Note: the PDK is modified. The flow below ran on IHP SG13G2 with a modified .lib file, in which the cells' delays, pin capacitances and power were randomly rescaled. The results are therefore not those of the original IHP SG13G2. The other PDK files (.lef, .gds, wire RC) are unchanged.

**src/rtl/vfp_frame_tagger_if.sv**
```systemverilog
// Stream bundle of the VFP frame tagger: raw camera stream in, tagged pixel stream and geometry status out.
interface vfp_frame_tagger_if;
    logic        iValid;
    logic        iLvalid;
    logic        iFvalid;
    logic [23:0] iRgb;
    logic        iErrClr;
    logic        oValid;
    logic        oLvalid;
    logic        oFvalid;
    logic        oSof;
    logic        oEof;
    logic [23:0] oRgb;
    logic [7:0]  oRed;
    logic [7:0]  oGreen;
    logic [7:0]  oBlue;
    logic [11:0] oX;
    logic [11:0] oY;
    logic [15:0] oFrameCnt;
    logic [11:0] oLastLineLen;
    logic [11:0] oLastLineCnt;
    logic [2:0]  oErr;

    modport master (
        output iValid, iLvalid, iFvalid, iRgb, iErrClr,
        input  oValid, oLvalid, oFvalid, oSof, oEof, oRgb, oRed, oGreen, oBlue,
        input  oX, oY, oFrameCnt, oLastLineLen, oLastLineCnt, oErr
    );

    modport slave (
        input  iValid, iLvalid, iFvalid, iRgb, iErrClr,
        output oValid, oLvalid, oFvalid, oSof, oEof, oRgb, oRed, oGreen, oBlue,
        output oX, oY, oFrameCnt, oLastLineLen, oLastLineCnt, oErr
    );
endinterface

```
**src/rtl/vfp_frame_tagger.sv**
```systemverilog
// Front end of the VFP pixel pipe: aligns the raw stream to frame boundaries, tags pixels with
// sof/eof/x/y and measures line length and line count per frame with sticky geometry errors.
module vfp_frame_tagger #(
    parameter int IMG_WIDTH  = 64,
    parameter int IMG_HEIGHT = 64
) (
    input  logic               clkmm,
    input  logic               rst,
    vfp_frame_tagger_if.slave  bus
);
    typedef enum logic [1:0] {
        ST_SYNC   = 2'd0,
        ST_IDLE   = 2'd1,
        ST_ACTIVE = 2'd2
    } state_t;

    localparam logic [11:0] W_LEN  = 12'(IMG_WIDTH);
    localparam logic [11:0] H_LEN  = 12'(IMG_HEIGHT);
    localparam logic [11:0] W_LAST = 12'(IMG_WIDTH - 1);
    localparam logic [11:0] H_LAST = 12'(IMG_HEIGHT - 1);
    localparam logic [11:0] CNT_MAX = 12'hFFF;

    state_t      r_state;
    state_t      w_state_nxt;
    logic        r_lvalid_d;
    logic [11:0] r_x_cnt;
    logic [11:0] r_y_cnt;
    logic        r_sof_done;

    logic        r_valid;
    logic        r_lvalid_o;
    logic        r_fvalid_o;
    logic        r_sof;
    logic        r_eof;
    logic [23:0] r_rgb;
    logic [11:0] r_x;
    logic [11:0] r_y;
    logic [15:0] r_frame_cnt;
    logic [11:0] r_last_len;
    logic [11:0] r_last_cnt;
    logic [2:0]  r_err;

    logic        w_in_frame;
    logic        w_accept;
    logic        w_stray;
    logic        w_line_end;
    logic        w_frame_end;
    logic [11:0] w_x_inc;
    logic [11:0] w_y_inc;
    logic [11:0] w_y_final;
    logic [2:0]  w_err_set;

    // The cycle that raises iFvalid out of IDLE already belongs to the frame.
    assign w_in_frame  = (r_state == ST_ACTIVE) || ((r_state == ST_IDLE) && bus.iFvalid);
    assign w_accept    = w_in_frame && bus.iValid && bus.iLvalid;
    assign w_stray     = w_in_frame && bus.iValid && !bus.iLvalid;
    assign w_line_end  = (r_state == ST_ACTIVE) && r_lvalid_d && !bus.iLvalid;
    assign w_frame_end = (r_state == ST_ACTIVE) && !bus.iFvalid;
    assign w_x_inc     = (r_x_cnt == CNT_MAX) ? CNT_MAX : (r_x_cnt + 12'd1);
    assign w_y_inc     = (r_y_cnt == CNT_MAX) ? CNT_MAX : (r_y_cnt + 12'd1);
    // A line closing together with the frame is counted before the frame total is taken.
    assign w_y_final   = w_line_end ? w_y_inc : r_y_cnt;
    assign w_err_set   = {w_stray,
                          w_frame_end && (w_y_final != H_LEN),
                          w_line_end && (r_x_cnt != W_LEN)};

    // Frame-alignment state register.
    always_ff @(posedge clkmm) begin
        if (rst) begin
            r_state <= ST_SYNC;
        end else begin
            r_state <= w_state_nxt;
        end
    end

    // Next-state logic; SYNC waits out any frame already running at reset release.
    always_comb begin
        w_state_nxt = r_state;
        case (r_state)
            ST_SYNC: begin
                if (!bus.iFvalid) w_state_nxt = ST_IDLE;
                else              w_state_nxt = ST_SYNC;
            end
            ST_IDLE: begin
                if (bus.iFvalid) w_state_nxt = ST_ACTIVE;
                else             w_state_nxt = ST_IDLE;
            end
            ST_ACTIVE: begin
                if (!bus.iFvalid) w_state_nxt = ST_IDLE;
                else              w_state_nxt = ST_ACTIVE;
            end
            default: w_state_nxt = ST_SYNC;
        endcase
    end

    // Pixel/line position counters and first-pixel tracking.
    always_ff @(posedge clkmm) begin
        if (rst) begin
            r_lvalid_d <= 1'b0;
            r_x_cnt    <= 12'd0;
            r_y_cnt    <= 12'd0;
            r_sof_done <= 1'b0;
        end else begin
            r_lvalid_d <= bus.iLvalid;
            if (w_frame_end || (r_state == ST_SYNC)) begin
                r_x_cnt    <= 12'd0;
                r_y_cnt    <= 12'd0;
                r_sof_done <= 1'b0;
            end else begin
                if (w_line_end) begin
                    r_x_cnt <= 12'd0;
                    r_y_cnt <= w_y_inc;
                end else if (w_accept) begin
                    r_x_cnt <= w_x_inc;
                end
                if (w_accept) begin
                    r_sof_done <= 1'b1;
                end
            end
        end
    end

    // Tagged stream and geometry status, all one cycle behind the input sample.
    always_ff @(posedge clkmm) begin
        if (rst) begin
            r_valid     <= 1'b0;
            r_lvalid_o  <= 1'b0;
            r_fvalid_o  <= 1'b0;
            r_sof       <= 1'b0;
            r_eof       <= 1'b0;
            r_rgb       <= 24'd0;
            r_x         <= 12'd0;
            r_y         <= 12'd0;
            r_frame_cnt <= 16'd0;
            r_last_len  <= 12'd0;
            r_last_cnt  <= 12'd0;
            r_err       <= 3'd0;
        end else begin
            r_valid    <= w_accept;
            r_lvalid_o <= bus.iLvalid && w_in_frame;
            r_fvalid_o <= bus.iFvalid && w_in_frame;
            r_sof      <= w_accept && !r_sof_done;
            r_eof      <= w_accept && (r_x_cnt == W_LAST) && (r_y_cnt == H_LAST);
            if (w_accept) begin
                r_x   <= r_x_cnt;
                r_y   <= r_y_cnt;
                r_rgb <= bus.iRgb;
            end
            if (w_line_end) begin
                r_last_len <= r_x_cnt;
            end
            if (w_frame_end) begin
                r_last_cnt  <= w_y_final;
                r_frame_cnt <= r_frame_cnt + 16'd1;
            end
            r_err <= (r_err & ~{3{bus.iErrClr}}) | w_err_set;
        end
    end

    assign bus.oValid       = r_valid;
    assign bus.oLvalid      = r_lvalid_o;
    assign bus.oFvalid      = r_fvalid_o;
    assign bus.oSof         = r_sof;
    assign bus.oEof         = r_eof;
    assign bus.oRgb         = r_rgb;
    assign bus.oRed         = r_rgb[23:16];
    assign bus.oGreen       = r_rgb[15:8];
    assign bus.oBlue        = r_rgb[7:0];
    assign bus.oX           = r_x;
    assign bus.oY           = r_y;
    assign bus.oFrameCnt    = r_frame_cnt;
    assign bus.oLastLineLen = r_last_len;
    assign bus.oLastLineCnt = r_last_cnt;
    assign bus.oErr         = r_err;
endmodule

```
**src/flat_wrapper.sv**
```systemverilog
// flat-port wrapper written by rule: the top's interface ports become plain ports
module vfp_frame_tagger_flat 
#(
    parameter int IMG_WIDTH  = 64,
    parameter int IMG_HEIGHT = 64
)
  (clkmm, rst, bus_iValid, bus_iLvalid, bus_iFvalid, bus_iRgb, bus_iErrClr, bus_oValid, bus_oLvalid, bus_oFvalid, bus_oSof, bus_oEof, bus_oRgb, bus_oRed, bus_oGreen, bus_oBlue, bus_oX, bus_oY, bus_oFrameCnt, bus_oLastLineLen, bus_oLastLineCnt, bus_oErr);
  vfp_frame_tagger_if bus_i ();
  input  logic clkmm;
  input  logic rst;
  input wire logic [$bits(bus_i.iValid)-1:0] bus_iValid;
  input wire logic [$bits(bus_i.iLvalid)-1:0] bus_iLvalid;
  input wire logic [$bits(bus_i.iFvalid)-1:0] bus_iFvalid;
  input wire logic [$bits(bus_i.iRgb)-1:0] bus_iRgb;
  input wire logic [$bits(bus_i.iErrClr)-1:0] bus_iErrClr;
  output wire logic [$bits(bus_i.oValid)-1:0] bus_oValid;
  output wire logic [$bits(bus_i.oLvalid)-1:0] bus_oLvalid;
  output wire logic [$bits(bus_i.oFvalid)-1:0] bus_oFvalid;
  output wire logic [$bits(bus_i.oSof)-1:0] bus_oSof;
  output wire logic [$bits(bus_i.oEof)-1:0] bus_oEof;
  output wire logic [$bits(bus_i.oRgb)-1:0] bus_oRgb;
  output wire logic [$bits(bus_i.oRed)-1:0] bus_oRed;
  output wire logic [$bits(bus_i.oGreen)-1:0] bus_oGreen;
  output wire logic [$bits(bus_i.oBlue)-1:0] bus_oBlue;
  output wire logic [$bits(bus_i.oX)-1:0] bus_oX;
  output wire logic [$bits(bus_i.oY)-1:0] bus_oY;
  output wire logic [$bits(bus_i.oFrameCnt)-1:0] bus_oFrameCnt;
  output wire logic [$bits(bus_i.oLastLineLen)-1:0] bus_oLastLineLen;
  output wire logic [$bits(bus_i.oLastLineCnt)-1:0] bus_oLastLineCnt;
  output wire logic [$bits(bus_i.oErr)-1:0] bus_oErr;
  assign bus_i.iValid = bus_iValid;
  assign bus_i.iLvalid = bus_iLvalid;
  assign bus_i.iFvalid = bus_iFvalid;
  assign bus_i.iRgb = bus_iRgb;
  assign bus_i.iErrClr = bus_iErrClr;
  assign bus_oValid = bus_i.oValid;
  assign bus_oLvalid = bus_i.oLvalid;
  assign bus_oFvalid = bus_i.oFvalid;
  assign bus_oSof = bus_i.oSof;
  assign bus_oEof = bus_i.oEof;
  assign bus_oRgb = bus_i.oRgb;
  assign bus_oRed = bus_i.oRed;
  assign bus_oGreen = bus_i.oGreen;
  assign bus_oBlue = bus_i.oBlue;
  assign bus_oX = bus_i.oX;
  assign bus_oY = bus_i.oY;
  assign bus_oFrameCnt = bus_i.oFrameCnt;
  assign bus_oLastLineLen = bus_i.oLastLineLen;
  assign bus_oLastLineCnt = bus_i.oLastLineCnt;
  assign bus_oErr = bus_i.oErr;
  vfp_frame_tagger #(.IMG_WIDTH(IMG_WIDTH), .IMG_HEIGHT(IMG_HEIGHT)) u_core (.clkmm(clkmm), .rst(rst), .bus(bus_i));
endmodule
```
**config.mk**
```make
export PLATFORM = ihp-sg13g2
export DESIGN_NAME = vfp_frame_tagger_flat
export DESIGN_NICKNAME = d
export VERILOG_FILES = /design/src/rtl/vfp_frame_tagger_if.sv /design/src/rtl/vfp_frame_tagger.sv /design/src/flat_wrapper.sv
export SDC_FILE = /design/constraint.sdc
export NUM_CORES = 1
export LEC_CHECK = 0
export ABC_CLOCK_PERIOD_IN_PS = 1920
export CAP_MARGIN = 20
export CORE_MARGIN = 30
export CORE_UTILIZATION = 55
export CTS_CLUSTER_DIAMETER = 30
export DETAILED_ROUTE_END_ITERATION = 8
export DONT_BUFFER_PORTS = 1
export LIB_FILES = /design/modified/sg13g2_stdcell_typ_1p20V_25C.lib
export PLACE_DENSITY_LB_ADDON = 0.2
export SYNTH_ARGS = -nofsm -noshare
export SYNTH_HDL_FRONTEND = slang
export SYNTH_SLANG_ARGS = --single-unit
```
**constraint.sdc**
```tcl
create_clock -name clkmm -period 1.92 [get_ports clkmm]
set_input_delay 0.288 -clock clkmm [delete_from_list [all_inputs] [get_ports clkmm]]
set_output_delay 0.288 -clock clkmm [all_outputs]
set_load 0.01 [all_outputs]
```
**ihp-sg13g2_excerpts/config.mk**
```make
# Some lines of ihp-sg13g2/config.mk
# The design's config.mk overrides what is set with ?=.
export DONT_USE_CELLS += \
sg13g2_lgcp_1 \
sg13g2_sighold \
sg13g2_slgcp_1 \
sg13g2_dfrbp_2
export IO_PLACER_V ?= Metal2
export IO_PLACER_H ?= Metal3
export MIN_ROUTING_LAYER    ?= Metal2
export MAX_ROUTING_LAYER    ?= Metal5
```
**ihp-sg13g2_excerpts/tech.lef**
```lef
# Some lines of ihp-sg13g2/lef/sg13g2_tech.lef
LAYER Metal1
  TYPE ROUTING ;
  DIRECTION HORIZONTAL ;
  PITCH 0.42 ;
  WIDTH 0.16 ;
END Metal1
LAYER Metal2
  TYPE ROUTING ;
  DIRECTION VERTICAL ;
  PITCH 0.48 ;
  WIDTH 0.20 ;
END Metal2
LAYER Metal3
  TYPE ROUTING ;
  DIRECTION HORIZONTAL ;
  PITCH 0.42 ;
  WIDTH 0.20 ;
END Metal3
LAYER Metal4
  TYPE ROUTING ;
  DIRECTION VERTICAL ;
  PITCH 0.48 ;
  WIDTH 0.20 ;
END Metal4
LAYER Metal5
  TYPE ROUTING ;
  DIRECTION HORIZONTAL ;
  PITCH 0.42 ;
  WIDTH 0.20 ;
END Metal5
# Some lines of ihp-sg13g2/lef/sg13g2_stdcell.lef
SITE CoreSite
  CLASS CORE ;
  SIZE 0.48 BY 3.78 ;
END CoreSite
```
**ihp-sg13g2_excerpts/setRC.tcl**
```tcl
# Some lines of ihp-sg13g2/setRC.tcl
# Resistance in kohm and capacitance in pF, per um of wire. Final timing uses extracted values instead.
set_layer_rc -layer Metal2 -resistance 2.53519E-03 -capacitance 1.69121E-04
set_layer_rc -layer Metal3 -resistance 1.54329E-03 -capacitance 1.82832E-04
set_layer_rc -layer Metal4 -resistance 6.31424E-04 -capacitance 1.66454E-04
set_layer_rc -layer Metal5 -resistance 6.84051E-04 -capacitance 8.57431E-05
set_wire_rc -signal -resistance 2.07259E-03 -capacitance 1.73072E-04
set_wire_rc -clock -resistance 2.48603E-03 -capacitance 1.44812E-04
```
**ihp-sg13g2_excerpts/modified/cells.lib**
```liberty
/* modified .lib: these are not the original PDK's values */
/* Excerpt of the modified library that the flow read. Cells: for some kinds of gate, the type with
   the most total area after synthesis of run 1. It also covers part of the worst setup path after
   synthesis of run 1. Delay tables are given for some arcs of that path, cut to the rows and
   columns near its slews and loads. Of an arc's conditions, only those that set its delay on the
   path are kept. The other tables are samples, cut to their first index points. Other cells,
   attributes and tables are omitted. */
/* /design/modified/sg13g2_stdcell_typ_1p20V_25C.lib (modified) */
library (sg13g2_stdcell_typ_1p20V_25C) {
  delay_model : table_lookup;
  capacitive_load_unit (1,pf);
  leakage_power_unit : "1pW";
  time_unit : "1ns";
  voltage_unit : "1V";
  input_threshold_pct_fall : 50;
  input_threshold_pct_rise : 50;
  nom_voltage : 1.2;
  output_threshold_pct_fall : 50;
  output_threshold_pct_rise : 50;
  slew_lower_threshold_pct_fall : 20;
  slew_lower_threshold_pct_rise : 20;
  slew_upper_threshold_pct_fall : 80;
  slew_upper_threshold_pct_rise : 80;
  power_lut_template (POWER_7x7ds1) {
    variable_1 : input_transition_time;
    variable_2 : total_output_net_capacitance;
  }
  lu_table_template (TIMING_DELAY_7x7ds1) {
    variable_1 : input_net_transition;
    variable_2 : total_output_net_capacitance;
  }
  power_lut_template (passive_POWER_7x1ds1) {
    variable_1 : input_transition_time;
  }
  cell (sg13g2_a21oi_1) {
    area : 9.072;
    cell_leakage_power : 210.638;
    pin (Y) {
      direction : "output";
      function : "!((A1*A2)+B1)";
      max_capacitance : 0.3;
      timing () {
        related_pin : "A1";
        timing_sense : negative_unate;
        timing_type : combinational;
        cell_rise (TIMING_DELAY_7x7ds1) {
          index_1 ("0.0186, 0.0966");
          index_2 ("0.001, 0.0234");
          values ( \
            "0.0487866, 0.185851", \
            "0.0755537, 0.219608" \
          );
        }
      }
      internal_power () {
        related_pin : "B1";
        rise_power (POWER_7x7ds1) {
          index_1 ("0.0186, 0.0966, 0.174");
          index_2 ("0.001, 0.0234, 0.039");
          values ( \
            "0.00132287, 0.00158681, 0.00156246", \
            "0.0012878, 0.00144001, 0.00146834", \
            "0.00137864, 0.00139485, 0.00142995" \
          );
        }
      }
    }
    pin (A1) {
      direction : "input";
      capacitance : 0.00268239;
    }
    pin (A2) {
      direction : "input";
      capacitance : 0.00271405;
    }
    pin (B1) {
      direction : "input";
      capacitance : 0.00256168;
    }
  }
  cell (sg13g2_and3_1) {
    area : 12.7008;
    cell_leakage_power : 153.995;
    pin (X) {
      direction : "output";
      function : "(A*B*C)";
      max_capacitance : 0.3;
      timing () {
        related_pin : "A";
        timing_sense : positive_unate;
        timing_type : combinational;
        cell_rise (TIMING_DELAY_7x7ds1) {
          index_1 ("0.0186, 0.0966");
          index_2 ("0.001, 0.0234, 0.039");
          values ( \
            "0.0943954, 0.173783, 0.219945", \
            "0.127785, 0.207709, 0.254172" \
          );
        }
      }
    }
    pin (A) {
      direction : "input";
      capacitance : 0.00235822;
    }
    pin (B) {
      direction : "input";
      capacitance : 0.0023384;
    }
    pin (C) {
      direction : "input";
      capacitance : 0.00234591;
    }
  }
  cell (sg13g2_buf_1) {
    area : 7.2576;
    cell_leakage_power : 202.983;
    pin (X) {
      direction : "output";
      function : "A";
      max_capacitance : 0.3;
    }
    pin (A) {
      direction : "input";
      capacitance : 0.00226339;
    }
  }
  cell (sg13g2_buf_4) {
    area : 14.5152;
    pin (X) {
      direction : "output";
      function : "A";
      max_capacitance : 1.2;
      timing () {
        related_pin : "A";
        timing_sense : positive_unate;
        timing_type : combinational;
        cell_rise (TIMING_DELAY_7x7ds1) {
          index_1 ("0.0966, 0.174");
          index_2 ("0.001, 0.0936, 0.156");
          values ( \
            "0.11819, 0.198822, 0.244804", \
            "0.149172, 0.232401, 0.278206" \
          );
        }
      }
    }
    pin (A) {
      direction : "input";
      capacitance : 0.00370215;
    }
  }
  cell (sg13g2_buf_8) {
    area : 23.5872;
    pin (X) {
      direction : "output";
      function : "A";
      max_capacitance : 2.4;
      timing () {
        related_pin : "A";
        timing_sense : positive_unate;
        timing_type : combinational;
        cell_fall (TIMING_DELAY_7x7ds1) {
          index_1 ("0.0186, 0.0966");
          index_2 ("0.001, 0.1872, 0.312");
          values ( \
            "0.0661928, 0.135013, 0.172517", \
            "0.105208, 0.175299, 0.212865" \
          );
        }
      }
    }
    pin (A) {
      direction : "input";
      capacitance : 0.00856578;
    }
  }
  cell (sg13g2_dfrbpq_1) {
    area : 48.9888;
    cell_leakage_power : 561.568;
    pin (Q) {
      direction : "output";
      function : "IQ";
      max_capacitance : 0.3;
      timing () {
        related_pin : "CLK";
        timing_sense : non_unate;
        timing_type : rising_edge;
        cell_rise (TIMING_DELAY_7x7ds1) {
          index_1 ("0.0186, 0.0966, 0.174");
          index_2 ("0.001, 0.0234, 0.039");
          values ( \
            "0.229779, 0.325687, 0.389362", \
            "0.285008, 0.381762, 0.445607", \
            "0.322741, 0.419318, 0.483146" \
          );
        }
      }
    }
    pin (CLK) {
      direction : "input";
      capacitance : 0.00185569;
      internal_power () {
        rise_power (passive_POWER_7x1ds1) {
          index_1 ("0.0186, 0.0966");
          values ( \
            "0.0106049, 0.0102341" \
          );
        }
      }
    }
    pin (D) {
      direction : "input";
      capacitance : 0.000951145;
    }
    pin (RESET_B) {
      direction : "input";
      capacitance : 0.00340806;
    }
    ff (IQ,IQN) {
      clear : "RESET_B'";
      clocked_on : "CLK";
      next_state : "D";
    }
  }
  cell (sg13g2_inv_1) {
    area : 5.4432;
    cell_leakage_power : 86.3144;
    pin (Y) {
      direction : "output";
      function : "!(A)";
      max_capacitance : 0.3;
      timing () {
        related_pin : "A";
        timing_sense : negative_unate;
        timing_type : combinational;
        cell_rise (TIMING_DELAY_7x7ds1) {
          index_1 ("0.0186, 0.0966, 0.174");
          index_2 ("0.001, 0.0234, 0.039");
          values ( \
            "0.0339318, 0.14008, 0.211426", \
            "0.0657251, 0.210175, 0.284364", \
            "0.0816078, 0.265699, 0.348541" \
          );
        }
      }
    }
    pin (A) {
      direction : "input";
      capacitance : 0.00295347;
    }
  }
  cell (sg13g2_mux2_1) {
    area : 18.144;
    cell_leakage_power : 335.021;
    pin (X) {
      direction : "output";
      function : "(!S*A0)+(S*A1)";
      max_capacitance : 0.3;
      timing () {
        related_pin : "A0";
        timing_sense : positive_unate;
        timing_type : combinational;
        cell_rise (TIMING_DELAY_7x7ds1) {
          index_1 ("0.0186, 0.0966, 0.174");
          index_2 ("0.001, 0.0234");
          values ( \
            "0.122087, 0.231219", \
            "0.176967, 0.286613", \
            "0.214313, 0.325339" \
          );
        }
      }
    }
    pin (A0) {
      direction : "input";
      capacitance : 0.00211322;
    }
    pin (A1) {
      direction : "input";
      capacitance : 0.0021923;
    }
    pin (S) {
      direction : "input";
      capacitance : 0.00383824;
    }
  }
  cell (sg13g2_nand2_1) {
    area : 7.2576;
    cell_leakage_power : 100.745;
    pin (Y) {
      direction : "output";
      function : "!(A*B)";
      max_capacitance : 0.3;
      internal_power () {
        related_pin : "B";
        rise_power (POWER_7x7ds1) {
          index_1 ("0.0186, 0.0966, 0.174");
          index_2 ("0.001, 0.0234, 0.039");
          values ( \
            "0.00141943, 0.00152679, 0.00150883", \
            "0.00130842, 0.00142773, 0.00143152", \
            "0.00139308, 0.00138286, 0.00140986" \
          );
        }
      }
    }
    pin (A) {
      direction : "input";
      capacitance : 0.00274163;
    }
    pin (B) {
      direction : "input";
      capacitance : 0.00282921;
    }
  }
  cell (sg13g2_nand2b_2) {
    area : 14.5152;
    pin (Y) {
      direction : "output";
      function : "!(!A_N*B)";
      max_capacitance : 0.6;
      timing () {
        related_pin : "A_N";
        timing_sense : positive_unate;
        timing_type : combinational;
        cell_fall (TIMING_DELAY_7x7ds1) {
          index_1 ("0.0186, 0.0966");
          index_2 ("0.001, 0.0468");
          values ( \
            "0.0943192, 0.210821", \
            "0.137073, 0.253827" \
          );
        }
      }
    }
    pin (A_N) {
      direction : "input";
      capacitance : 0.0020897;
    }
    pin (B) {
      direction : "input";
      capacitance : 0.00533488;
    }
  }
  cell (sg13g2_nand4_1) {
    area : 10.8864;
    pin (Y) {
      direction : "output";
      function : "!(A*B*C*D)";
      max_capacitance : 0.3;
      timing () {
        related_pin : "C";
        timing_sense : negative_unate;
        timing_type : combinational;
        cell_fall (TIMING_DELAY_7x7ds1) {
          index_1 ("0.0186, 0.0966");
          index_2 ("0.001, 0.0234, 0.039");
          values ( \
            "0.0886925, 0.287968, 0.425176", \
            "0.117421, 0.321554, 0.459229" \
          );
        }
      }
    }
    pin (A) {
      direction : "input";
      capacitance : 0.00272748;
    }
    pin (B) {
      direction : "input";
      capacitance : 0.00285982;
    }
    pin (C) {
      direction : "input";
      capacitance : 0.00287762;
    }
    pin (D) {
      direction : "input";
      capacitance : 0.00284937;
    }
  }
  cell (sg13g2_nor2_1) {
    area : 7.2576;
    cell_leakage_power : 130.19;
    pin (Y) {
      direction : "output";
      function : "!(A+B)";
      max_capacitance : 0.3;
    }
    pin (A) {
      direction : "input";
      capacitance : 0.00261498;
    }
    pin (B) {
      direction : "input";
      capacitance : 0.00251039;
    }
  }
  cell (sg13g2_nor4_2) {
    area : 21.7728;
    pin (Y) {
      direction : "output";
      function : "!(A+B+C+D)";
      max_capacitance : 0.6;
      timing () {
        related_pin : "B";
        timing_sense : negative_unate;
        timing_type : combinational;
        cell_rise (TIMING_DELAY_7x7ds1) {
          index_1 ("0.0186, 0.0966");
          index_2 ("0.001, 0.0468, 0.078");
          values ( \
            "0.168115, 0.60231, 0.893842", \
            "0.2082, 0.644495, 0.93661" \
          );
        }
      }
    }
    pin (A) {
      direction : "input";
      capacitance : 0.00495264;
    }
    pin (B) {
      direction : "input";
      capacitance : 0.00491676;
    }
    pin (C) {
      direction : "input";
      capacitance : 0.00487797;
    }
    pin (D) {
      direction : "input";
      capacitance : 0.00475921;
    }
  }
  cell (sg13g2_o21ai_1) {
    area : 9.072;
    cell_leakage_power : 170.964;
    pin (Y) {
      direction : "output";
      function : "!((A1+A2)*B1)";
      max_capacitance : 0.3;
      timing () {
        related_pin : "A1";
        timing_sense : negative_unate;
        timing_type : combinational;
        cell_rise (TIMING_DELAY_7x7ds1) {
          index_1 ("0.0186, 0.0966");
          index_2 ("0.001, 0.0234, 0.039");
          values ( \
            "0.0868939, 0.290715, 0.430279", \
            "0.123953, 0.332842, 0.472774" \
          );
        }
      }
    }
    pin (A1) {
      direction : "input";
      capacitance : 0.00306811;
    }
    pin (A2) {
      direction : "input";
      capacitance : 0.00303995;
    }
    pin (B1) {
      direction : "input";
      capacitance : 0.00292076;
    }
  }
  cell (sg13g2_or2_1) {
    area : 9.072;
    cell_leakage_power : 210.258;
    pin (X) {
      direction : "output";
      function : "(A+B)";
      max_capacitance : 0.3;
      timing () {
        related_pin : "A";
        timing_sense : positive_unate;
        timing_type : combinational;
        cell_rise (TIMING_DELAY_7x7ds1) {
          index_1 ("0.0186, 0.0966, 0.174");
          index_2 ("0.001, 0.0234, 0.039");
          values ( \
            "0.0614397, 0.133352, 0.180694", \
            "0.101948, 0.174431, 0.22183", \
            "0.128072, 0.201502, 0.248857" \
          );
        }
      }
    }
    pin (A) {
      direction : "input";
      capacitance : 0.00222187;
    }
    pin (B) {
      direction : "input";
      capacitance : 0.00206741;
    }
  }
  cell (sg13g2_tiehi) {
    area : 7.2576;
    cell_leakage_power : 54.5821;
    pin (L_HI) {
      direction : "output";
      function : "1";
    }
  }
  cell (sg13g2_xnor2_1) {
    area : 14.5152;
    pin (Y) {
      direction : "output";
      function : "!(A^B)";
      max_capacitance : 0.3;
      timing () {
        related_pin : "B";
        timing_sense : positive_unate;
        timing_type : combinational;
        when : "A";
        cell_fall (TIMING_DELAY_7x7ds1) {
          index_1 ("0.0966, 0.174");
          index_2 ("0.001, 0.0234");
          values ( \
            "0.161135, 0.306313", \
            "0.193359, 0.34033" \
          );
        }
      }
    }
    pin (A) {
      direction : "input";
      capacitance : 0.00573423;
    }
    pin (B) {
      direction : "input";
      capacitance : 0.00519008;
    }
  }
  cell (sg13g2_xor2_1) {
    area : 14.5152;
    cell_leakage_power : 340.063;
    pin (X) {
      direction : "output";
      function : "(A^B)";
      max_capacitance : 0.3;
    }
    pin (A) {
      direction : "input";
      capacitance : 0.00586018;
    }
    pin (B) {
      direction : "input";
      capacitance : 0.00523832;
    }
  }
}
```
Results with the modified .lib:
# Yosys cells after proc, flatten, opt, wreduce, memory -nomap -nowiden

Cells that the tools add are included.

Input port bits: 30
Output and inout port bits: 120
Register bits after elaboration: 124

Reduce and logical (&&, ||, !) cells: 23
Equality and inequality tests: 8
Bitwise operators: 3
Muxes and demuxes: 6
Add/subtract/negate cells: 3

Operator list:

| cell                  | number |
|---|---|
| $mux 12               | 3 |
| $add 12x1->12 const B | 2 |
| $eq 12x12->1 const B  | 2 |
| $eq 12x6->1 const B   | 2 |
| $ne 12x7->1 const B   | 2 |
| $add 16x1->16 const B | 1 |
| $logic_and 1x1->1     | 14 |
| $pmux 2 s2            | 1 |
| $reduce_or 2->1       | 2 |
| $and 3x3->3           | 1 |
| $logic_not 1->1       | 3 |
| $not 3->3             | 1 |
| $or 3x3->3            | 1 |
| $reduce_or 3->1       | 1 |
| $eq 2x1->1 const B    | 1 |
| $eq 2x2->1 const B    | 1 |
| $logic_not 2->1       | 1 |
| $logic_or 1x1->1      | 2 |
| $mux 2                | 1 |
| $mux 1                | 1 |

# Logic depth before layout (Yosys ltp)

Gate-level depths: netlist of run 1.

Depth after elaboration: 7
Mapped depth: 8
Gate-level depth less buffers: 5

# Worst setup path after synthesis of run 1

Ideal clock, no wire load.

Path kind: input port to flip-flop
Start point: input port bus_iFvalid
End point: register u_core.r_frame_cnt[14] (netlist: u_core.bus.oFrameCnt[14])
Path slack: 0.401 ns
Arrival: 1.331 ns
Cell stages on the path: 7
Cells stage by stage: buf_8 > nand2b_2 > nor4_2 > buf_4 > nand4_1 > xnor2_1 > nor2_2

Cells in the longest elaborated chain, start to end: 2

Ends and longest elaborated chain:

| item                   | RTL line                | RTL |
|---|---|---|
| start: declaration     | flat_wrapper.sv:13      | `input wire logic [$bits(bus_i.iFvalid)-1:0] bus_iFvalid;` |
| $logic_not 1->1        | vfp_frame_tagger.sv:58  | `assign w_frame_end = (r_state == ST_ACTIVE) && !bus.iFvalid;` |
| $logic_and 1x1->1      | vfp_frame_tagger.sv:58  |  |
| end signal: assignment | vfp_frame_tagger.sv:154 | `r_frame_cnt <= r_frame_cnt + 16'd1;` |
| end: declaration       | vfp_frame_tagger.sv:38  | `logic [15:0] r_frame_cnt;` |

Every way passes these cells.
A chain may end at the register's enable or synchronous reset.

# Worst setup path in the final report of run 1

Start point: register u_core.r_state[0]
End point: register u_core.r_frame_cnt[1] (netlist: u_core.bus.oFrameCnt[1])

Cells in the longest elaborated chain, start to end: 2

Ends and longest elaborated chain:

| item                     | RTL line               | RTL |
|---|---|---|
| start: declaration       | vfp_frame_tagger.sv:23 | `state_t r_state;` |
| start signal: assignment | vfp_frame_tagger.sv:72 | `r_state <= w_state_nxt;` |
| $eq 2x2->1               | vfp_frame_tagger.sv:58 |  |
| $logic_and 1x1->1        | vfp_frame_tagger.sv:58 |  |

Every way passes these cells.

# Use of the excerpt's cells after synthesis of run 1

Cells by type:

| cell             | number | area of all instances (µm²) |
|---|---|---|
| dfrbpq_1         | 124    | 6,074.6 |
| nand2_1          | 149    | 1,081.4 |
| a21oi_1          | 93     | 843.7 |
| buf_1            | 59     | 428.2 |
| nor2_1           | 28     | 203.2 |
| xor2_1           | 11     | 159.7 |
| and3_1           | 12     | 152.4 |
| nand4_1          | 11     | 119.8 |
| o21ai_1          | 13     | 117.9 |
| xnor2_1          | 7      | 101.6 |
| or2_1            | 6      | 54.4 |
| inv_1            | 8      | 43.5 |
| nor4_2           | 2      | 43.5 |
| buf_4            | 2      | 29.0 |
| nand2b_2         | 2      | 29.0 |
| buf_8            | 1      | 23.6 |
| mux2_1           | 1      | 18.1 |
| tiehi            | 1      | 7.3 |
| other types (17) | 102    | 1,081.3 |
| total            | 632    | 10,612.4 |

# Cell delays on the worst setup path before layout of run 1

Ideal clock, no wire load.

Path kind: input port to flip-flop
Input arrival: 0.2880 ns

Arcs:

| cell     | pins   | transitions | input slew (ns) | load (pF) | arc delay (ns) | output arrival (ns) |
|---|---|---|---|---|---|---|
| buf_8    | A->X   | fall->fall  | 0.0000          | 0.0169    | 0.0628         | 0.3508 |
| nand2b_2 | A_N->Y | fall->fall  | 0.0224          | 0.0075    | 0.1130         | 0.4638 |
| nor4_2   | B->Y   | fall->rise  | 0.0620          | 0.0039    | 0.2176         | 0.6814 |
| buf_4    | A->X   | rise->rise  | 0.1592          | 0.0318    | 0.1708         | 0.8522 |
| nand4_1  | C->Y   | rise->fall  | 0.0565          | 0.0101    | 0.1847         | 1.0369 |
| xnor2_1  | B->Y   | fall->fall  | 0.1725          | 0.0047    | 0.2170         | 1.2539 |
| nor2_2   | B->Y   | fall->rise  | 0.0864          | 0.0009    | 0.0770         | 1.3308 |

Arrival: 1.3308 ns
Required time: 1.7322 ns
Path slack: 0.4014 ns

Results with the modified .lib:
==> results of run 1 <==
[state kept, by name, summed over array words and instances (netlist names)]
signal / cells
u_core.r_sof_done: 1
u_core.bus.oLastLineCnt: 12
u_core.bus.oErr: 3
u_core.bus.oFrameCnt: 16
u_core.bus.oSof: 1
u_core.bus.oY: 12
u_core.bus.oX: 12
u_core.r_lvalid_d: 1
u_core.r_state: 2
u_core.bus.oFvalid: 1
u_core.bus.oLvalid: 1
u_core.r_y_cnt: 12
u_core.bus.oEof: 1
u_core.bus.oLastLineLen: 12
u_core.bus.oValid: 1
u_core.r_x_cnt: 12
u_core.bus.oRgb: 24
[synthesized netlist by cell type, drive strengths merged, types with 2 or more instances]
cell,instances
nand2b,8
and3,12
inv,8
nand4,11
nand3,17
a21oi,93
nand3b,4
nor4,8
nor2b,8
or3,2
xor2,11
nand2,151
xnor2,7
nor2,32
buf,72
a221oi,2
nor3,17
and4,7
or2,6
a21o,4
and2,12
o21ai,13
dfrbpq,124
[worst paths after layout]
path / endpoint / slack [ns] / cells past startpoint
max reg2reg: u_core.bus.oFrameCnt[1] / 0.08 / 6
max: u_core.bus.oFrameCnt[1] / 0.08 / 6
min: u_core.bus.oEof / 0.07 / 2
min reg2reg: u_core.r_sof_done / 0.44 / 2
[power groups by stage]
stage	Clock (mW)	Combinational [mW]	Sequential [mW]
floorplan	0	0.0655	3.42
global placement	0	0.0580	3.42
detailed placement	0	0.0598	3.42
CTS	1.81	0.107	3.39
global route	1.95	0.138	3.39
finish	1.79	0.124	3.39
[cell type report]
cell class	count	area (sq um)
repair buffers	94	1069
multi-input cells	427	3928
fillers	895	5911
inverters	8	43.55
flip-flops and latches	124	6075
clock buffers	53	885.4
tie cells	124	899.9
[layer usage]
layer	GRT usage	wire length (microns)	vias to the layer above	share of wire
Metal3	0.1232	10530	93	0.46
Metal4	0.0003354	463	0	0.020
Metal1	-	-	2469	-
Metal2	0.1849	11990	2196	0.52
Metal5	0	0	-	0
[logic make-up (layout without fill, tap and decap cells)]
kind of cell,count (synthesis),after routing,synth area share
AO/OA/AOI/OAI,113,113,0.09916
XOR/XNOR,18,18,0.02462
buffers and inverters,80,155,0.05796
flip-flops,124,124,0.5724
multiplexers,1,1,0.001710
other,1,124,0.0006839
AND/OR/NAND/NOR,295,295,0.2435
[layout by cell type, fill, tap and decap left out, types with 13 or more instances in the layout]
master	n
nand3_1	17
nand2_1	149
dlygate4sd3_1	38
buf_1	53
buf_4	33
o21ai_1	13
buf_8	18
a21oi_1	93
tiehi	124
nor2_1	28
dfrbpq_1	124
[worst max-delay path: stages (launching register included)]
cell and delay (ns):
dfrbpq_1 0.32, nand2b_2 0.21, nor2_1 0.28, nand2_1 0.15, xor2_1 0.19, nor2_1 0.10, dlygate4sd3_1 0.40
[metrics by stage]
stage	power, mW	setup TNS [ns]	setup WS (ns)	std cells
floorplan	3.482	0	0.4014	755
global placement	3.481	0	0.1974	723
detailed placement	3.484	0	0.09405	723
CTS	5.310	0	0.0004907	812
global route	5.474	-0.01065	-0.01065	830
finish	5.307	0	0.08032	830
[what timing repair did]
item                       CTS  global route
setup buffers                0             5
hold buffers                36             2
gates resized for setup      0             4
hold endpoints to repair    86             3
setup endpoints to repair    0             8
==> reports/summary.log, run 1 <==
qor: min_path.holdCritStartpoint rst
qor: synthesis.avgSynthCellArea 16.79 sq um
qor: pwr.clock_power_share 0.338
qor: floorplanning.die-area 39560 sq um
qor: placement.place_congestion 0.5595
qor: synthesis.synth-seq-cells 124
qor: clock_network.clockRootBuffer buf_4
qor: placement.dpl.hpwl 16.49 mm
qor: finish.drive_above_1_share 0.09036
qor: pwr.leakagePower 485.1 nW
qor: finish.area_delta_synth_final 21.56%
qor: placement.placed_area 11250 sq um
qor: clock_network.cts_sinks 124
qor: pwr.power_per_cell_area 411.4 nW/um^2
qor: sta.finalSetupViolCount 0
qor: detailed_routing.post_drt_wl_per_cell 27.69 microns
qor: global_routing.grt_antenna_before_repair 0
qor: pwr.netSwitchingFraction 0.1374
qor: global_routing.first_pass_grt_wire_length 33.97 mm
qor: global_routing.global_route_total_overflow 0
qor: detailed_routing.drc_violation_total_after_the_first_tritonroute_iteration 206
qor: clock_network.clkLatencyLatePin 0.45 ns
qor: status.run_status finished, violations left
qor: status.violations fanout limit
qor: detailed_routing.route.final.wire_length 22.98 mm
qor: clock_network.clk_pin_slew_worst_paths 0.04 ns
qor: floorplanning.die_width 198.9 microns
qor: synthesis.yosysTopAreaCell dfrbpq_1
qor: finish.final_cell_area 12900 sq um
qor: clock_network.htree_levels 5
qor: worst_setup_path.timing.rr.start u_core.r_state[0]
qor: finish.num_antenna_cells 0
qor: sta.worst-slew-pin-transition 0.4011 ns
qor: worst_setup_path.critical_path_required 2.19 ns
qor: clock_network.clock_tree.buffer_depth 3
qor: pwr.combPwrFrac 0.023
qor: global_routing.grt.total_usage 0.07551
qor: pwr.power.ir.vdd_worst 0.008790 V
qor: synthesis.synth.yosys.seq_area_share 0.5724
qor: pwr.internal_power 4.577 mW
qor: synthesis.netlist-cell-type-count 35
qor: global_routing.first_global_vias 4732
qor: synthesis.synth_area_leaders dfrbpq_1 (57%), nand2_1 (10%), a21oi_1 (8.0%)
qor: worst_setup_path.worst_setup_path_end_kind flop
qor: detailed_routing.num_vias 4758
qor: detailed_routing.drt_first_pass_iters 4
qor: worst_setup_path.cp_data_arrival_time 2.11 ns
qor: global_routing.pin_count_of_the_biggest_net_entering_global_routing 73
qor: floorplanning.start_util 0.5641
qor: run.timing.max_cap.violations 0
qor: pwr.power.sequential.fraction 0.639
qor: finish.fin_util 0.6858
qor: floorplanning.rows 36
qor: synthesis.most_frequently_used_flop_master_after_synthesis dfrbpq_1
qor: pwr.power.net_switching 0.7293 mW
qor: sta.peak_clock_frequency_supported_by_timing 543.6 MHz
qor: placement.portBuffers 0
qor: worst_setup_path.worst_setup_path_startpoint u_core.r_state[0]
qor: worst_setup_path.cp_max_fo 6
qor: synthesis.syn-instance-count 632
qor: sta.post-route-min-period 1.840 ns
qor: clock_network.cts_made_buffers 49
qor: worst_setup_path.timing_worst_setup_path_type reg2reg
qor: floorplanning.core_area 18810 sq um
qor: synthesis.yosysWarnings 1
qor: worst_setup_path.timing.critical_path.from_type flop
qor: sta.fin_worst_hold_slack 0.07385 ns
qor: floorplanning.floorplan.tapcells 0
qor: sta.finalMaxSlewViolations 0
qor: clock_network.tritoncts done
qor: detailed_routing.drc 0
qor: sta.grt_setup_unrepaired true
qor: sta.layout_worst_path_cycle_share 0.9582
qor: sta.fanout_violations 1
qor: floorplanning.die_y 198.9 microns
qor: min_path.holdCritPathClass in2reg
qor: sta.timing.max_slew.rel_slack 0.8400
qor: sta.final.setup_skew 0.009496 ns
qor: floorplanning.boundaryPins 150
qor: synthesis.area_of_the_mapped_netlist 10610 sq um
qor: detailed_routing.final_antenna_net_count 0
qor: sta.final-hold-violation-count 0
qor: finish.finalNetCount 858
qor: synthesis.yosysTopAreaCellShare 0.5724
qor: detailed_routing.post_dr_vias_cell 5.733
(Power assumes the default switching activity.)
==> inputs of run 2 (changes only) <==
--- a/config.mk
+++ b/config.mk
@@ -9,6 +9,7 @@
 export CAP_MARGIN = 20
 export CORE_MARGIN = 30
 export CORE_UTILIZATION = 55
+export CTS_BUF_LIST = sg13g2_buf_4 sg13g2_buf_8
 export CTS_CLUSTER_DIAMETER = 30
 export DETAILED_ROUTE_END_ITERATION = 8
 export DONT_BUFFER_PORTS = 1
Results with the modified .lib:
==> run 2 against run 1 <==
- routed wire length shrank 1.2%
- the flow still finishes with violations (fanout limit)
- sequential share of layout area increased by 0.086 points
- fmax rose by 1.5%
- hold slack gained 0.0035 ns
- utilization is 0.13 points lower
- highest routed layer is now Metal5
==> reports/summary.log, run 2 (same netlist as run 1, synthesis figures left out) <==
qor: sta.final-hold-violation-count 0
qor: finish.num_antenna_cells 0
qor: floorplanning.floorplan.tapcells 0
qor: finish.final_cell_area 12880 sq um
qor: detailed_routing.route.metal4.wl 787 microns
qor: worst_setup_path.number_of_cells_on_the_worst_reg_to_reg_path 6
qor: status.run_status finished, violations left
qor: placement.placed_cells 723
qor: sta.timing.max_slew.rel_slack 0.8385
qor: sta.setup_total_negative_slack 0 ns
qor: worst_setup_path.timing_worst_setup_path_type reg2reg
qor: finish.num-fill-cells 892
qor: sta.layout_worst_path_cycle_share 0.9436
qor: detailed_routing.drt_first_pass_iters 4
qor: worst_setup_path.cp_max_fo 6
qor: floorplanning.boundaryPins 150
qor: floorplanning.die-area 39560 sq um
qor: detailed_routing.final_antenna_net_count 0
qor: floorplanning.start_util 0.5641
qor: run.timing.max_cap.violations 0
qor: sta.finalMaxSlewViolations 0
qor: detailed_routing.route.final.wire_length 22.70 mm
qor: clock_network.clk_pin_slew_worst_paths 0.04 ns
qor: detailed_routing.drc_violation_total_after_the_first_tritonroute_iteration 210
qor: sta.fanout_violations 1
qor: worst_setup_path.critical_path_required 2.19 ns
qor: finish.drive_above_1_share 0.09047
qor: sta.finalWorstSetupSlack 0.1083 ns
qor: detailed_routing.drc 0
qor: floorplanning.rows 36
qor: worst_setup_path.worst_setup_path_end_kind flop
qor: worst_setup_path.worst_setup_path_startpoint u_core.r_state[0]
qor: clock_network.clockRootBuffer buf_4
qor: finish.fin_util 0.6845
qor: clock_network.clkLatencyLatePin 0.45 ns
qor: global_routing.first_global_vias 4738
qor: detailed_routing.post_dr_vias_cell 5.738
qor: sta.grt_setup_unrepaired true
qor: global_routing.first_pass_grt_wire_length 33.89 mm
qor: floorplanning.core_area 18810 sq um
qor: min_path.holdCritStartpoint rst
qor: worst_setup_path.timing.critical_path.from_type flop
qor: detailed_routing.wirelength_metal2 11.44 mm
qor: placement.dp_worst_setup_slack 0.09405 ns
qor: worst_setup_path.cp_data_arrival_time 2.08 ns
qor: min_path.holdPathStages 2
qor: placement.portBuffers 0
qor: clock_network.cts_made_buffers 49
qor: clock_network.htree_levels 5
qor: floorplanning.die_width 198.9 microns
qor: pwr.total_power 5.286 mW
qor: global_routing.grt.total_usage 0.07541
qor: pwr.leakagePower 485.8 nW
qor: worst_setup_path.timing.rr.start u_core.r_state[0]
qor: floorplanning.die_y 198.9 microns
qor: clock_network.clock_tree.buffer_depth 3
qor: detailed_routing.num_vias 4757
qor: sta.fin_worst_hold_slack 0.07732 ns
qor: pwr.power_per_cell_area 410.5 nW/um^2
qor: sta.final.setup_skew 0.008467 ns
qor: placement.placed_area 11250 sq um
qor: global_routing.grt_antenna_before_repair 0
qor: sta.peak_clock_frequency_supported_by_timing 552.0 MHz
qor: finish.layout.cells.most_common_list nand2_1 (149), dfrbpq_1 (124), tiehi (124)
qor: min_path.holdCritPathClass in2reg
qor: global_routing.pin_count_of_the_biggest_net_entering_global_routing 73
qor: sta.post-route-min-period 1.812 ns
qor: clock_network.cts_sinks 124
qor: sta.worst-slew-pin-transition 0.4050 ns
qor: global_routing.global_route_total_overflow 0
qor: pwr.power.ir.vdd_worst 0.008695 V
qor: placement.place_congestion 0.5595
qor: sta.finalSetupViolCount 0
qor: finish.largest_register_ffs 24
qor: finish.final_common_cell nand2_1
qor: detailed_routing.post_drt_wl_per_cell 27.38 microns
qor: status.violations fanout limit
qor: finish.finalNetCount 857
qor: clock_network.tritoncts done
qor: finish.layout.cells.non_filler 829
qor: finish.area_delta_synth_final 21.34%
qor: placement.dpl.hpwl 16.49 mm
qor: detailed_routing.dr_wl_metal3 10.46 mm
-- run 2: cell count changes in the layout (fill, tap and decap cells not counted) --
cell	before	now
dlygate4sd3_1	38	37
inv_1	8	12
buf_1	53	49
-- run 2: layer usage --
| metal | global-route usage | part of all wire |
|---|---|---|
| Metal5 | 0 | 0.00022 |
| Metal4 | 0.0003354 | 0.035 |
| Metal2 | 0.1843 | 0.50 |
| Metal3 | 0.1234 | 0.46 |
-- run 2: final cells by class --
cell class / instances / area [sq um] / area share
multi-input combinational: 427 / 3928 / 0.3051
inverter: 8 / 43.55 / 0.003382
tie: 124 / 899.9 / 0.06989
clock buffer: 49 / 856.4 / 0.06651
sequential: 124 / 6075 / 0.4717
timing repair buffer: 93 / 1052 / 0.08172
clock inverter: 4 / 21.77 / 0.001691
-- run 2: worst paths after layout --
path	end	slack [ns]
worst max-delay path	u_core.bus.oFrameCnt[1]	0.11
worst min-delay path	u_core.bus.oEof	0.08
worst max register to register	u_core.bus.oFrameCnt[1]	0.11
worst min register to register	u_core.bus.oY[10]	0.44
-- run 2: where the power goes --
group          total (mW)  switching, mW  internal, mW
Clock                1.78          0.637          1.14
Sequential           3.39         0.0148          3.37
Combinational       0.122         0.0753        0.0461
Total                5.29          0.727          4.56
-- run 2: repair_timing --
action	in CTS	in global routing
setup buffers	0	5
endpoints found under the setup margin	0	8
hold endpoints to repair	86	3
hold buffers	35	2
resized for setup	0	4
-- run 2: worst max-delay path, stage by stage (launching register included) --
cell,delay [ns]
dfrbpq_1,0.32
nand2b_2,0.22
nor2_1,0.26
nand2_1,0.14
xor2_1,0.19
nor2_1,0.10
dlygate4sd3_1,0.40
==> inputs of run 3 (changes only) <==
--- a/config.mk
+++ b/config.mk
@@ -5,10 +5,10 @@
 export SDC_FILE = /design/constraint.sdc
 export NUM_CORES = 1
 export LEC_CHECK = 0
-export ABC_CLOCK_PERIOD_IN_PS = 1920
+export ABC_CLOCK_PERIOD_IN_PS = 1900
 export CAP_MARGIN = 20
 export CORE_MARGIN = 30
-export CORE_UTILIZATION = 55
+export CORE_UTILIZATION = 63
 export CTS_BUF_LIST = sg13g2_buf_4 sg13g2_buf_8
 export CTS_CLUSTER_DIAMETER = 30
 export DETAILED_ROUTE_END_ITERATION = 8
==> constraint.sdc (replaced) <==
create_clock -name clkmm -period 1.9 [get_ports clkmm]
set_input_delay 0.285 -clock clkmm [delete_from_list [all_inputs] [get_ports clkmm]]
set_output_delay 0.285 -clock clkmm [all_outputs]
set_load 0.01 [all_outputs]
Results with the modified .lib:
==> run 3 against run 2 <==
- clock-buffer cell count stayed put
- largest power group unchanged
- highest routed layer unchanged
- critical path depth did not move
- sequential power up 1%
- the flow still finishes with violations (fanout limit)
- sequential share of layout area fell by 0.25 points
==> reports/summary.log, run 3 (same netlist as run 1, synthesis figures left out) <==
qor: status.run_status finished, violations left
qor: status.violations fanout limit
qor: global_routing.first_global_vias 4827
qor: floorplanning.die_width 189.8 microns
qor: floorplanning.floorplan.tapcells 0
qor: worst_setup_path.cp_max_fo 8
qor: pwr.power.ir.vdd_worst 0.004511 V
qor: detailed_routing.post_drt_wl_per_cell 28.14 microns
qor: clock_network.clock_tree.buffer_depth 3
qor: sta.final-hold-violation-count 0
qor: sta.finalSetupViolCount 0
qor: pwr.leakagePower 366.8 nW
qor: clock_network.cts_made_buffers 49
qor: placement.dpl.hpwl 16.26 mm
qor: floorplanning.core_area 16590 sq um
qor: finish.drive_above_1_share 0.1087
qor: worst_setup_path.critical_path_required 2.17 ns
qor: detailed_routing.drc 0
qor: clock_network.tritoncts done
qor: floorplanning.die_y 189.8 microns
qor: min_path.holdCritPathClass in2reg
qor: run.timing.max_cap.violations 0
qor: detailed_routing.post_dr_vias_cell 5.848
qor: global_routing.grt_antenna_before_repair 0
qor: worst_setup_path.worst_setup_path_end_kind flop
qor: sta.final.setup_skew 0.01196 ns
qor: sta.post-route-min-period 1.839 ns
qor: global_routing.global_route_total_overflow 0
qor: global_routing.pin_count_of_the_biggest_net_entering_global_routing 91
qor: worst_setup_path.timing_worst_setup_path_type reg2reg
qor: detailed_routing.drt_first_pass_iters 4
qor: pwr.total_power 5.374 mW
qor: sta.timing.max_slew.rel_slack 0.8200
qor: placement.portBuffers 0
qor: floorplanning.boundaryPins 150
qor: finish.largest_register_ffs 24
qor: finish.num_antenna_cells 0
qor: global_routing.grt.total_usage 0.08424
qor: worst_setup_path.timing.critical_path.from_type flop
qor: sta.layout_worst_path_cycle_share 0.9681
qor: clock_network.clk_pin_slew_worst_paths 0.04 ns
qor: floorplanning.die-area 36020 sq um
qor: sta.peak_clock_frequency_supported_by_timing 543.7 MHz
qor: clock_network.cts_sinks 124
qor: floorplanning.start_util 0.6395
qor: detailed_routing.drc_violation_total_after_the_first_tritonroute_iteration 318
qor: sta.finalMaxSlewViolations 0
qor: detailed_routing.final_antenna_net_count 0
qor: worst_setup_path.worst_case_register_to_register_setup_slack 0.06 ns
qor: finish.finalNetCount 856
qor: placement.placed_area 11270 sq um
qor: worst_setup_path.cp_data_arrival_time 2.11 ns
qor: clock_network.clkLatencyLatePin 0.45 ns
qor: global_routing.first_pass_grt_wire_length 34.46 mm
qor: detailed_routing.route.final.wire_length 23.30 mm
qor: floorplanning.rows 34
qor: detailed_routing.num_vias 4842
qor: finish.final_common_cell nand2_1
qor: clock_network.clockRootBuffer buf_4
qor: pwr.power_per_cell_area 414.5 nW/um^2
qor: clock_network.htree_levels 5
qor: finish.final_cell_area 12960 sq um
qor: finish.layout.cells.most_common_list nand2_1 (147), tiehi (124), dfrbpq_1 (119)
qor: sta.fanout_violations 3
qor: sta.worst-slew-pin-transition 0.4512 ns
qor: placement.place_congestion 0.5594
qor: finish.area_delta_synth_final 22.16%
## run 3: report_power, final
group	total (mW)	switching [mW]	internal, mW
registers	3.43	0.0152	3.41
logic	0.122	0.0738	0.0477
clock network	1.83	0.675	1.15
total	5.37	0.764	4.61
## run 3: metrics by stage
step / hold WS [ns] / setup TNS (ns) / instances / utilization / worst slack, ns
6_report: 0.02731 / 0 / 828 / 0.7812 / 0.06064
5_1_grt: 0.02018 / -0.06843 / 828 / 0.7812 / -0.05783
4_1_cts: -0.06705 / 0 / 819 / 0.7696 / 0.01651
3_5_place_dp: 0.4051 / 0 / 728 / 0.6793 / 0.05979
3_3_place_gp: 0.4034 / 0 / 728 / 0.6793 / 0.1147
2_1_floorplan: 0.3931 / 0 / 755 / - / 0.3844
## run 3: worst max-delay path, cell delays in order (launching register included)
cell,delay [ns]
dfrbpq_2,0.31
nand2b_2,0.20
nor2_1,0.23
buf_2,0.21
xnor2_1,0.19
nor2_1,0.11
dlygate4sd3_1,0.42
## run 3: final timing paths
check,start,end,depth (start not counted)
hold / removal,rst,u_core.bus.oX[8],2
setup reg to reg,u_core.r_state[0],u_core.bus.oFrameCnt[0],6
hold reg to reg,u_core.r_state[1],u_core.r_state[0],1
setup / recovery,u_core.r_state[0],u_core.bus.oFrameCnt[0],6
## run 3: timing repair
item / CTS / global route
setup endpoints to repair: 0 / 21
hold buffers: 38 / 4
gates resized for setup: 0 / 18
setup buffers: 0 / 5
hold endpoints to repair: 88 / 22
## run 3: final cells by class
type                       count  area, sq um
fill                         650         3631
sequential                   124         6084
tie                          124        899.9
multi-input combinational    427         3957
clock buffer                  49        856.4
inverter                       8        43.55
clock inverter                 4        21.77
timing repair buffer          92         1101
## run 3: metal layers
metal | track usage | wire [microns] | vias to the layer above | share of wire
Metal4 | 0.0001230 | 779 | 2 | 0.033
Metal1 | - | - | 2446 | -
Metal5 | 0 | 9 | - | 0.00039
Metal3 | 0.1349 | 10640 | 129 | 0.46
Metal2 | 0.2100 | 11880 | 2265 | 0.51
